--- src/rtl/ad9250_spi_slave.sv ---
// rtl/ad9250_spi_slave.sv - 3-wire AD9250-style SPI responder with a small register file.
// Optional read-only chip ID at address 13'h001 when SPI_SLAVE_CHIP_ID_EN is defined.
module ad9250_spi_slave #(
   parameter int         REG_NUM     = 16,
   parameter int         SYNC_STAGES = 2,
   parameter logic [7:0] CHIP_ID     = 8'hAD
) (
   input  logic        clk,
   input  logic        rst,
   input  logic        ss,
   input  logic        sck,
   input  logic        mosi,
   output logic        miso,
   output logic        miso_oe,
   output logic        wr_stb,
   output logic [12:0] wr_addr,
   output logic [7:0]  wr_data,
   output logic        rd_stb,
   output logic        frame_err
);

   localparam int          AW      = (REG_NUM > 1) ? $clog2(REG_NUM) : 1;
   localparam logic [13:0] REG_LIM = 14'(REG_NUM);

   typedef enum logic [2:0] {IDLE, INSTR, DATA_WR, DATA_RD, DONE} state_t;

   logic [SYNC_STAGES-1:0] ss_sync, sck_sync, mosi_sync;
   logic                   ss_q, sck_q;
   logic                   ss_rise, ss_fall, sck_rise, mosi_bit;

   state_t      state;
   logic [3:0]  cnt;
   logic [15:0] instr;
   logic [6:0]  dsr;
   logic [6:0]  rsr;
   logic [7:0]  regs [REG_NUM];

   logic [15:0] instr_n;
   logic [7:0]  data_n;
   logic [7:0]  rd_byte;
   logic        wr_ok;

   // Edge pulses are registered so mosi_bit and the pulses line up in the same cycle.
   always_ff @(posedge clk or posedge rst) begin
      if (rst) begin
         ss_sync   <= '1;
         sck_sync  <= '1;
         mosi_sync <= '0;
         ss_q      <= 1'b1;
         sck_q     <= 1'b1;
         ss_rise   <= 1'b0;
         ss_fall   <= 1'b0;
         sck_rise  <= 1'b0;
         mosi_bit  <= 1'b0;
      end else begin
         ss_sync   <= {ss_sync[SYNC_STAGES-2:0], ss};
         sck_sync  <= {sck_sync[SYNC_STAGES-2:0], sck};
         mosi_sync <= {mosi_sync[SYNC_STAGES-2:0], mosi};
         ss_q      <= ss_sync[SYNC_STAGES-1];
         sck_q     <= sck_sync[SYNC_STAGES-1];
         ss_rise   <= ss_sync[SYNC_STAGES-1] & ~ss_q;
         ss_fall   <= ~ss_sync[SYNC_STAGES-1] & ss_q;
         sck_rise  <= sck_sync[SYNC_STAGES-1] & ~sck_q & ~ss_sync[SYNC_STAGES-1];
         mosi_bit  <= mosi_sync[SYNC_STAGES-1];
      end
   end

   assign instr_n = {mosi_bit, instr[15:1]};
   assign data_n  = {mosi_bit, dsr};

   always_comb begin
      rd_byte = 8'h00;
      if ({1'b0, instr_n[12:0]} < REG_LIM)
         rd_byte = regs[instr_n[AW-1:0]];
`ifdef SPI_SLAVE_CHIP_ID_EN
      if (instr_n[12:0] == 13'h001)
         rd_byte = CHIP_ID;
`endif
   end

   always_comb begin
      wr_ok = ({1'b0, instr[12:0]} < REG_LIM);
`ifdef SPI_SLAVE_CHIP_ID_EN
      if (instr[12:0] == 13'h001)
         wr_ok = 1'b0;
`endif
   end

   always_ff @(posedge clk or posedge rst) begin
      if (rst) begin
         state     <= IDLE;
         cnt       <= '0;
         instr     <= '0;
         dsr       <= '0;
         rsr       <= '0;
         miso      <= 1'b0;
         miso_oe   <= 1'b0;
         wr_stb    <= 1'b0;
         rd_stb    <= 1'b0;
         frame_err <= 1'b0;
         wr_addr   <= '0;
         wr_data   <= '0;
         for (int i = 0; i < REG_NUM; i++)
            regs[i] <= 8'h00;
      end else begin
         wr_stb    <= 1'b0;
         rd_stb    <= 1'b0;
         frame_err <= 1'b0;
         case (state)
            IDLE: begin
               if (ss_fall) begin
                  state <= INSTR;
                  cnt   <= '0;
               end
            end
            INSTR: begin
               if (ss_rise) begin
                  frame_err <= 1'b1;
                  state     <= IDLE;
               end else if (sck_rise) begin
                  instr <= instr_n;
                  cnt   <= cnt + 4'd1;
                  if (cnt == 4'd15) begin
                     cnt <= '0;
                     if (instr_n[15]) begin
                        state   <= DATA_RD;
                        rsr     <= rd_byte[7:1];
                        miso    <= rd_byte[0];
                        miso_oe <= 1'b1;
                        rd_stb  <= 1'b1;
                     end else begin
                        state <= DATA_WR;
                     end
                  end
               end
            end
            DATA_WR: begin
               if (ss_rise) begin
                  frame_err <= 1'b1;
                  state     <= IDLE;
               end else if (sck_rise) begin
                  dsr <= data_n[7:1];
                  cnt <= cnt + 4'd1;
                  if (cnt == 4'd7) begin
                     state <= DONE;
                     if (wr_ok) begin
                        regs[instr[AW-1:0]] <= data_n;
                        wr_stb              <= 1'b1;
                        wr_addr             <= instr[12:0];
                        wr_data             <= data_n;
                     end
                  end
               end
            end
            DATA_RD: begin
               if (ss_rise) begin
                  frame_err <= 1'b1;
                  state     <= IDLE;
                  miso      <= 1'b0;
                  miso_oe   <= 1'b0;
               end else if (sck_rise) begin
                  cnt <= cnt + 4'd1;
                  // The 8th edge leaves bit 7 on miso until ss rises.
                  if (cnt == 4'd7) begin
                     state <= DONE;
                  end else begin
                     miso <= rsr[0];
                     rsr  <= {1'b0, rsr[6:1]};
                  end
               end
            end
            DONE: begin
               if (ss_rise) begin
                  state   <= IDLE;
                  miso    <= 1'b0;
                  miso_oe <= 1'b0;
               end
            end
            default: state <= IDLE;
         endcase
      end
   end

endmodule

--- config.mk ---
export PLATFORM = asap7
export DESIGN_NAME = ad9250_spi_slave
export DESIGN_NICKNAME = d
export VERILOG_FILES = /design/src/rtl/ad9250_spi_slave.sv
export SDC_FILE = /design/constraint.sdc
export NUM_CORES = 1
export LEC_CHECK = 0
export ABC_CLOCK_PERIOD_IN_PS = 2420
export BUFFER_PORTS_ARGS = -buffer_cell BUFx2_ASAP7_75t_R
export CAP_MARGIN = 20
export CORE_MARGIN = 1
export CORE_UTILIZATION = 46
export CORNER = TC
export CTS_CLUSTER_SIZE = 20
export DETAILED_ROUTE_END_ITERATION = 8
export PLACE_DENSITY = 0.69
export RECOVER_POWER = 100
export SLEW_MARGIN = 20
export SYNTH_ARGS = -nofsm -noshare
export SYNTH_HDL_FRONTEND = slang
export SYNTH_SLANG_ARGS = --single-unit
--- constraint.sdc ---
# times in ps, capacitances in fF
create_clock -name clk -period 2420 [get_ports clk]
set_input_delay 726 -clock clk [delete_from_list [all_inputs] [get_ports clk]]
set_output_delay 726 -clock clk [all_outputs]
set_load 0.5 [all_outputs]
==> run_results.csv, run 1 <==
group,metric,value,unit
worst_setup_path,crit_path_max_fanout,79,
cts,cts.path.max_buffers,3,
route,vias_per_cell,7.49,
global_route,grtUsageTotal,9.47,%
pwr,irDropWorstVdd,693,uV
sta,setup_viol_count_final,0,
cts,tritoncts,"built",
yosys,synth.top_cells.by_area,"DFFASRHQNx1 (50%), AOI21x1 (12%), AND2x2 (9.4%)",
worst_setup_path,critical_path.startpoint_type,"primary input",
pwr,leakagePower,123,nW
worst_setup_path,worstPathRequired,2545,ps
die,floorplan.rows,67,
yosys,ys_seq_elements,203,
die,core_ar,331,um2
cells_and_area,fin_nets,1218,
global_route,largest_net_degree_at_the_start_of_global_routing,155,
global_route,grt_pass1_wl,5.01,mm
yosys,synthesis.area,155,um2
cells_and_area,area.growth.synth_to_final,10.3,%
die,start_util,46.8,%
yosys,main_synth_ff_type,"DFFASRHQNx1",
yosys,post-synth-top-area-cell,"DFFASRHQNx1",
worst_setup_path,critical-path-max-stage-delay,189,ps
placement,dp_hpwl,2.06,mm
yosys,fraction_of_synthesis_flops_using_an_asynchronous_set_or_reset_pin,100,%
cts,cts_setup_buffers,0,
sta,slew_violations,261,
die,num_io_pins,31,
cells_and_area,utilization,51.6,%
worst_setup_path,worst_path_most_repeated_cell,"BUFx2",
placement,count_of_buffers_from_port_buffering,30,
route,vias,10227,
cells_and_area,final_design_area_excluding_fillers,171,um2
yosys,synth_cell_types,37,
cells_and_area,drive_above_1_share,29.7,%
global_route,grt_remaining_overflow,0,
worst_setup_path,critical_path.cell_chain,"BUFx2, INVx1, BUFx2, BUFx2",
placement,gp_routability_congestion,0.576,
cts,cts_repair_resize_count,0,
job,cap_viol_max_count,1,
cells_and_area,antenna-diode-count,0,
sta,final_min_period_over_clock_period,50.5,%
route,drt-initial-drc-count,355,
yosys,synthDominantCellAreaShare,49.6,%
sta,maxClockFrequency,818,MHz
yosys,post_synthesis_instance_total,1031,
cts,numClockSinks,203,
sta,finalClockSkew,9.77,ps
cts,h-tree-depth,1,
worst_setup_path,critPathTopFamily,"buffers and inverters",
sta,tightestPinTransition,475,ps
worst_setup_path,crit_type,"in2async",
sta,maxSlewHeadroom,-48.4,%
status,failed_checks,"capacitance limit, slew limit",
worst_setup_path,end_kind,"async pin",
global_route,grt_pass1_vias,8993,
sta,hold-worst-slack,43.5,ps
hold_path,hold_path_class,"reg2reg",
die,die_area,414,um2
cts,cts_hold_buffers,0,
die,die_w,20.4,um
cts,path_clk_slew,15,ps
route,drt-pass1-iter-count,4,
worst_setup_path,critical_path_buf_inv_count,4,
cts,cts_root_buffer,"BUFx4",
worst_setup_path,worstPathArrival,1348,ps
yosys,yosys_warnings,1,
sta,setup_tns,0,ps
route,m4_wirelength,360,um
sta,timing.final.hold_violations,0,
status,run_status,"finished with violations",
die,die_y,20.4,um
cts,clk_latency,101,ps
cts,numCtsBuffers,25,
route,route.layer.m2.wl,1.16,mm
route,dr_wl_m3,1.65,mm
route,post_drt_wl_per_cell,2.36,um
worst_setup_path,cp_slowest_cell,"BUFx2",
sta,rsz0062_at_grt,"no",
pwr,fin_total_pwr,0.293,mW
yosys,syn_avg_cell_area,0.150,um2
yosys,ys_seq_area_share,49.6,%
route,remaining_drc_errors,0,
placement,placed_area,164,um2
route,totalWireLength,3.23,mm
pwr,power.density_cell_area,1710,nW/um2
route,postRouteAntennaNets,0,
sta,fin_crit,1222,ps
## cells by family after synthesis
logic type | share of synthesized area [%]
simple gates | 20.5
buf+inv | 7.35
compound gates | 22.5
flops | 49.6
other cells | 0.0282
## Yosys cell counts, types with 2 or more instances
cell type and instances:
AND2x2 166, AND3x1 9, AND4x1 35, AND5x1 3, AO21x1 3, AO221x1 18
AOI21x1 160, BUFx2 75, BUFx3 4, BUFx6f 9, DFFASRHQNx1 203, INVx1 92
NAND2x1 71, NOR2x1 12, NOR3x1 2, OA211x2 42, OA21x2 57, OA31x2 2
OAI21x1 8, OR2x2 6, OR3x1 17, OR4x1 7, OR5x1 16
## final timing paths
path,from,to,slack (ps),depth (start not counted)
max,rst,wr_addr[7],1198,4
min,sck_sync[0],sck_sync[1],43,1
max reg2reg,state[2],regs[90],1693,6
min reg2reg,sck_sync[0],sck_sync[1],43,1
max in group clk,miso_oe,miso_oe,1499,2
min in group asynchronous,rst,regs[114],733,2
## state kept, by name (all words and copies together) (netlist names), 2 cells and up
| register | count |
|---|---|
| cnt | 4 |
| dsr | 7 |
| instr | 16 |
| mosi_sync | 2 |
| regs | 128 |
| rsr | 7 |
| sck_sync | 2 |
| ss_sync | 2 |
| state | 3 |
| wr_addr | 13 |
| wr_data | 8 |
## layer usage
layer / up-vias / GRT usage, % / part of all wire (%)
M4: 63 / 2.48 / 11
M5: 0 / 1.29 / 1.6
M3: 640 / 19.8 / 51
M7: - / 0 / 0
M2: 5879 / 22.6 / 36
M6: 0 / 0 / 0
M1: 3645 / - / -
## power breakdown
part           total (mW)  switching, mW  internal [mW]
Sequential         0.0981         0.0253         0.0727
Clock              0.0880         0.0361         0.0519
Combinational       0.107         0.0635         0.0433
## cells in the final DEF (no fill, tap or decap), drive strengths merged, types with 12 or more instances in the layout
| cell | netlist | final |
|---|---|---|
| OA21 | 57 | 57 |
| TIEHI | 1 | 203 |
| INV | 94 | 97 |
| OA211 | 42 | 42 |
| AOI21 | 160 | 160 |
| AND4 | 35 | 35 |
| NOR2 | 12 | 12 |
| AND2 | 166 | 166 |
| DFFASRHQN | 203 | 203 |
| BUF | 89 | 85 |
| OR3 | 18 | 18 |
| OR5 | 16 | 16 |
| AO221 | 18 | 18 |
| NAND2 | 72 | 72 |
## area by class of cell
type	instances	area, um2
Timing Repair Buffer	42	3.60
Fill cell	1689	160
Inverter	94	4.14
Clock inverter	3	0.219
Tap cell	134	3.91
Sequential cell	203	77.0
Multi-Input combinational cell	644	66.6
Tie cell	203	8.88
Clock buffer	43	6.63
## metrics by stage
stage	setup WS, ps	cells
2_1_floorplan	914	1233
3_3_place_gp	1524	1315
3_5_place_dp	1523	1318
4_1_cts	1496	1364
5_1_grt	1152	1366
6_report	1198	1366
Power figures use the tool's default switching activity.
==> run 2: changes to the inputs <==
ABC_CLOCK_PERIOD_IN_PS = 1020   (was 2420)
PLACE_DENSITY = 0.71   (was 0.69)
clock period = 1020 ps   (was 2420 ps; I/O delays follow)
==> run 2 against run 1 <==
  * The run still ends with capacitance limit, slew limit unresolved
  * Routed wire length shrank 2.9%
  * Die area is the same
  * Critical path depth grew 2
  * First-iteration DRC count shrank 23%
  * Clock skew shrank 2.3 ps
  * Utilization shrank 0.11 points
  * Flip-flop and latch count is the same
  * Hold slack gained 3.3 ps
  * Non-clock buffer count is the same
  * Combinational power grew 150%
  * Clock-buffer cell count is the same
  * Final area shrank 0.22%
  * Largest power group unchanged
  * Highest routed layer unchanged
==> run_results.csv, run 2 (synthesis results as in run 1) <==
group,metric,value,unit
worst_setup_path,reg_to_reg_slack_setup,315,ps
route,totalWireLength,3.14,mm
pwr,irDropWorstVdd,2040,uV
worst_setup_path,reg2reg_depth,6,
sta,setup_viol_count_final,0,
sta,tightestPinTransition,538,ps
placement,count_of_buffers_from_port_buffering,30,
die,die_w,20.4,um
route,post_drt_wl_per_cell,2.30,um
route,vias_per_cell,7.33,
worst_setup_path,crit_type,"reg2reg",
route,route.layer.m2.wl,1.15,mm
die,num_io_pins,31,
cts,cts_repair_resize_count,0,
worst_setup_path,crit_path_max_fanout,52,
pwr,power.density_cell_area,4030,nW/um2
worst_setup_path,critical-path-max-stage-delay,208,ps
route,drt-initial-drc-count,274,
cts,h-tree-depth,1,
cts,numCtsBuffers,25,
worst_setup_path,worstPathArrival,790,ps
cells_and_area,largest_register_ff_count,128,
global_route,grt_remaining_overflow,0,
cts,cts_setup_buffers,0,
global_route,grtUsageTotal,9.19,%
worst_setup_path,cp_slowest_cell,"INVx1",
cts,clk_latency,99,ps
sta,fin_crit,705,ps
die,core_ar,331,um2
cts,cts_hold_buffers,0,
job,cap_viol_max_count,1,
sta,timing.final.hold_violations,0,
hold_path,timing.hold.worst.start,"sck_sync[0]",
pwr,leakagePower,122,nW
die,floorplan.rows,67,
worst_setup_path,worst_r2r_endpoint,"regs[99]",
worst_setup_path,critical_path.reg2reg.startpoint,"state[2]",
hold_path,cells_on_worst_hold_path,1,
global_route,grt_pass1_wl,4.88,mm
worst_setup_path,critical_path.startpoint_type,"flop",
cts,numClockSinks,203,
die,die_area,414,um2
cells_and_area,area.growth.synth_to_final,10.0,%
cells_and_area,antenna-diode-count,0,
sta,maxSlewHeadroom,-68.2,%
die,start_util,46.8,%
sta,rsz0062_at_grt,"no",
global_route,largest_net_degree_at_the_start_of_global_routing,144,
global_route,grt_pass1_vias,8995,
cts,tritoncts,"built",
cells_and_area,layout.cells.most_common_list,"DFFASRHQNx1 (203), TIEHIx1 (203), AND2x2 (166)",
sta,maxClockFrequency,1420,MHz
status,failed_checks,"capacitance limit, slew limit",
worst_setup_path,end_kind,"flop",
route,vias,10010,
placement,gp_routability_congestion,0.564,
route,m4_wirelength,312,um
route,postRouteAntennaNets,0,
cts,path_clk_slew,17,ps
sta,slew_violations,115,
route,dr_wl_m3,1.61,mm
placement,dp_hpwl,2.02,mm
cells_and_area,max_flop_register,"regs",
status,run_status,"finished with violations",
die,die_y,20.4,um
sta,setup_tns,0,ps
hold_path,hold_path_class,"reg2reg",
cells_and_area,reg_top3,"regs x128, instr x16, wr_addr x13",
hold_path,min_to,"sck_sync[1]",
cells_and_area,fin_nets,1218,
cts,cts_root_buffer,"BUFx4",
route,remaining_drc_errors,0,
worst_setup_path,critical_path.cell_chain,"NAND2x2, OR4x1, OR3x1, INVx1, AND4x1, AOI21x1",
sta,final_min_period_over_clock_period,69.2,%
cells_and_area,drive_above_1_share,29.7,%
sta,hold-worst-slack,46.8,ps
route,drt-pass1-iter-count,5,
worst_setup_path,worstPathRequired,1104,ps
cts,cts.path.max_buffers,3,
sta,finalClockSkew,7.44,ps
-- run 2: cell count changes in the layout (fill, tap and decap cells not counted) --
cell     before  now
BUFx2        41   43
BUFx10        5    4
BUFx16f       1    0
-- run 2: cell type report --
| type | instances | area (um2) |
|---|---|---|
| Fill cell | 1654 | 161 |
| Sequential cell | 203 | 77.0 |
| Multi-Input combinational cell | 644 | 66.6 |
| Tie cell | 203 | 8.88 |
| Clock buffer | 43 | 6.50 |
| Inverter | 94 | 4.14 |
| Tap cell | 134 | 3.91 |
| Timing Repair Buffer | 42 | 3.35 |
| Clock inverter | 3 | 0.219 |
-- run 2: critical path, delay by kind of cell, from the launching register on --
kind	cells	cell delay, ps
flip-flops	1	127
AO/OA/AOI/OAI	1	19
AND/OR/NAND/NOR	4	316
buffers and inverters	1	208
-- run 2: how the worst max path moves through the flow --
stage / cells after the start / start / slack [ps] / end
after detailed placement: 6 / state[2] / 484 / regs[85]
after floorplan: 1 / rst / 323 / sck_q
final: 6 / state[2] / 315 / regs[99]
after global routing: 4 / rst / 278 / regs[126]
after CTS: 6 / state[2] / 479 / regs[120]
after global placement: 6 / state[2] / 486 / regs[100]
-- run 2: metrics by stage --
| step | power, mW | utilization, % | cell area, um2 | std cells | setup WS, ps |
|---|---|---|---|---|---|
| finish | 0.687 | 51.5 | 171 | 1366 | 315 |
| global route | 0.709 | 51.5 | 171 | 1366 | 278 |
| global placement | 0.478 | 49.4 | 164 | 1316 | 486 |
| detailed placement | 0.482 | 49.5 | 164 | 1318 | 484 |
| CTS | 0.685 | 51.5 | 171 | 1364 | 479 |
| floorplan | 0.450 | - | 164 | 1233 | 323 |
-- run 2: where the power goes --
group	internal (mW)	leakage, nW	switching, mW
sequential	0.172	29.8	0.0466
clock	0.120	8.88	0.0851
combinational	0.101	83.7	0.162
-- run 2: routing by layer --
layer  share of wire [%]  vias up  GRT usage, %
M7                     0        -             0
M2                    37     5708          22.2
M6                     0        0             0
M3                    51      590          19.5
M1                     -     3645             -
M5                   1.9        0          1.37
M4                   9.9       67          1.71
==> run 3: changes to the inputs <==
ABC_CLOCK_PERIOD_IN_PS = 700   (was 1020)
PLACE_DENSITY = 0.69   (was 0.71)
clock period = 700 ps   (was 1020 ps; I/O delays follow)
==> run 3 against run 2 <==
  * The flow finishes with violations (slew limit)
  * Clock-buffer cell count up 1
  * Worst setup slack worse by 220 ps
  * Hold slack worse by 3.1 ps
  * Combinational power up 50%
  * Global-route usage up 0.097 points
  * Sequential power up 43%
  * Sequential share of layout area up 0.11 points
  * Utilization down 0.12 points
  * Critical path type unchanged
  * Critical endpoint is now regs[20]
  * Largest power group unchanged
==> run_results.csv, run 3 (synthesis results as in run 1) <==
group,metric,value,unit
route,remaining_drc_errors,0,
cts,cts_root_buffer,"BUFx4",
sta,final_min_period_over_clock_period,86.0,%
global_route,grt_pass1_wl,4.93,mm
cells_and_area,fin_nets,1219,
job,cap_viol_max_count,0,
route,post_drt_wl_per_cell,2.32,um
sta,maxSlewHeadroom,-29.0,%
placement,dp_hpwl,2.04,mm
sta,setup_viol_count_final,0,
route,drt-pass1-iter-count,4,
die,die_area,414,um2
placement,count_of_buffers_from_port_buffering,30,
worst_setup_path,crit_path_max_fanout,87,
sta,setup_tns,0,ps
worst_setup_path,reg_to_reg_slack_setup,98,ps
global_route,groute.layer.m2.usage,22.7,%
route,totalWireLength,3.17,mm
sta,timing.final.hold_violations,0,
cells_and_area,antenna-diode-count,0,
die,floorplan.rows,67,
route,vias_per_cell,7.39,
status,failed_checks,"slew limit",
route,vias,10088,
cells_and_area,layout.cells.most_common_list,"DFFASRHQNx1 (203), TIEHIx1 (203), AND2x2 (166)",
sta,maxClockFrequency,1660,MHz
worst_setup_path,worstPathArrival,678,ps
cells_and_area,reg_top3,"regs x128, instr x16, wr_addr x13",
global_route,largest_net_degree_at_the_start_of_global_routing,157,
route,postRouteAntennaNets,0,
cts,cts_setup_buffers,0,
pwr,fin_total_pwr,0.993,mW
worst_setup_path,worstPathRequired,776,ps
sta,tightestPinTransition,413,ps
worst_setup_path,crit_type,"reg2reg",
global_route,grt_util_m4,2.18,%
worst_setup_path,end_kind,"flop",
global_route,peak_usage_layer_in_the_global_routing_report,"M2",
sta,fin_crit,602,ps
cells_and_area,area.growth.synth_to_final,9.76,%
cts,h-tree-depth,1,
hold_path,hold_path_class,"reg2reg",
die,start_util,46.8,%
cts,cts_repair_resize_count,0,
status,run_status,"finished with violations",
cells_and_area,sequential_cell_area,77.0,um2
route,drt-initial-drc-count,331,
sta,slew_violations,244,
global_route,grt_remaining_overflow,0,
cells_and_area,filler_cell_count,1705,
die,core_ar,331,um2
cells_and_area,multiInputGateArea,66.6,um2
pwr,leakagePower,122,nW
cts,numCtsBuffers,25,
cells_and_area,drive_above_1_share,29.8,%
sta,rsz0062_at_grt,"no",
cts,numClockSinks,203,
pwr,irDropWorstVdd,2450,uV
die,die_y,20.4,um
cells_and_area,largest_register_ff_count,128,
cts,clk_latency,100,ps
global_route,use_m3,19.1,%
cts,tritoncts,"built",
pwr,power.density_cell_area,5830,nW/um2
sta,finalClockSkew,7.51,ps
sta,hold-worst-slack,43.7,ps
worst_setup_path,critical_path.startpoint_type,"flop",
cts,path_clk_slew,16,ps
cts,cts.path.max_buffers,3,
cells_and_area,max_flop_register,"regs",
die,num_io_pins,31,
cts,cts_hold_buffers,0,
die,die_w,20.4,um
placement,gp_routability_congestion,0.560,
global_route,grtUsageTotal,9.29,%
global_route,grt_pass1_vias,8980,
[run 3: worst paths after layout]
kind | endpoint | startpoint | cells past startpoint
max | regs[20] | instr[2] | 5
min | mosi_bit | mosi_sync[1] | 1
max reg2reg | regs[20] | instr[2] | 5
min reg2reg | mosi_bit | mosi_sync[1] | 1
max in group asynchronous | regs[122] | rst | 5
min in group asynchronous | sck_rise | rst | 2
[run 3: metrics by stage]
stage | instances | instance area (um2) | worst slack, ps | util, %
6_report | 1366 | 170 | 98.2 | 51.4
5_1_grt | 1366 | 170 | 71.7 | 51.4
3_3_place_gp | 1319 | 164 | 179 | 49.5
4_1_cts | 1364 | 170 | 168 | 51.4
3_5_place_dp | 1319 | 164 | 170 | 49.5
2_1_floorplan | 1233 | 164 | 98.8 | -
[run 3: critical path: stages, from the launching register on]
cell	delay, ps
DFFASRHQNx1	54
BUFx2	140
NOR2x1	207
AND5x1	107
AND2x2	40
AOI21x1	14
[run 3: metal layers]
| metal | vias to the layer above | wire length [um] |
|---|---|---|
| M4 | 77 | 365 |
| M6 | 0 | 0 |
| M5 | 0 | 66 |
| M2 | 5738 | 1160 |
| M7 | - | 0 |
| M1 | 3646 | - |
| M3 | 627 | 1580 |
[run 3: layout make-up]
cell class,count,area share [%]
multi-input cells,644,39.2
flip-flops and latches,203,45.2
inverters,94,2.45
clock inverters,1,0.0428
repair buffers,43,1.93
well taps,134,2.30
clock buffers,44,3.69
tie cells,203,5.22
[run 3: power by group]
part,internal (mW),total [mW],leakage [nW],switching (mW)
Sequential,0.251,0.313,29.8,0.0615
Clock,0.165,0.286,8.25,0.121
Combinational,0.152,0.394,83.6,0.242
Total,0.568,0.993,122,0.424
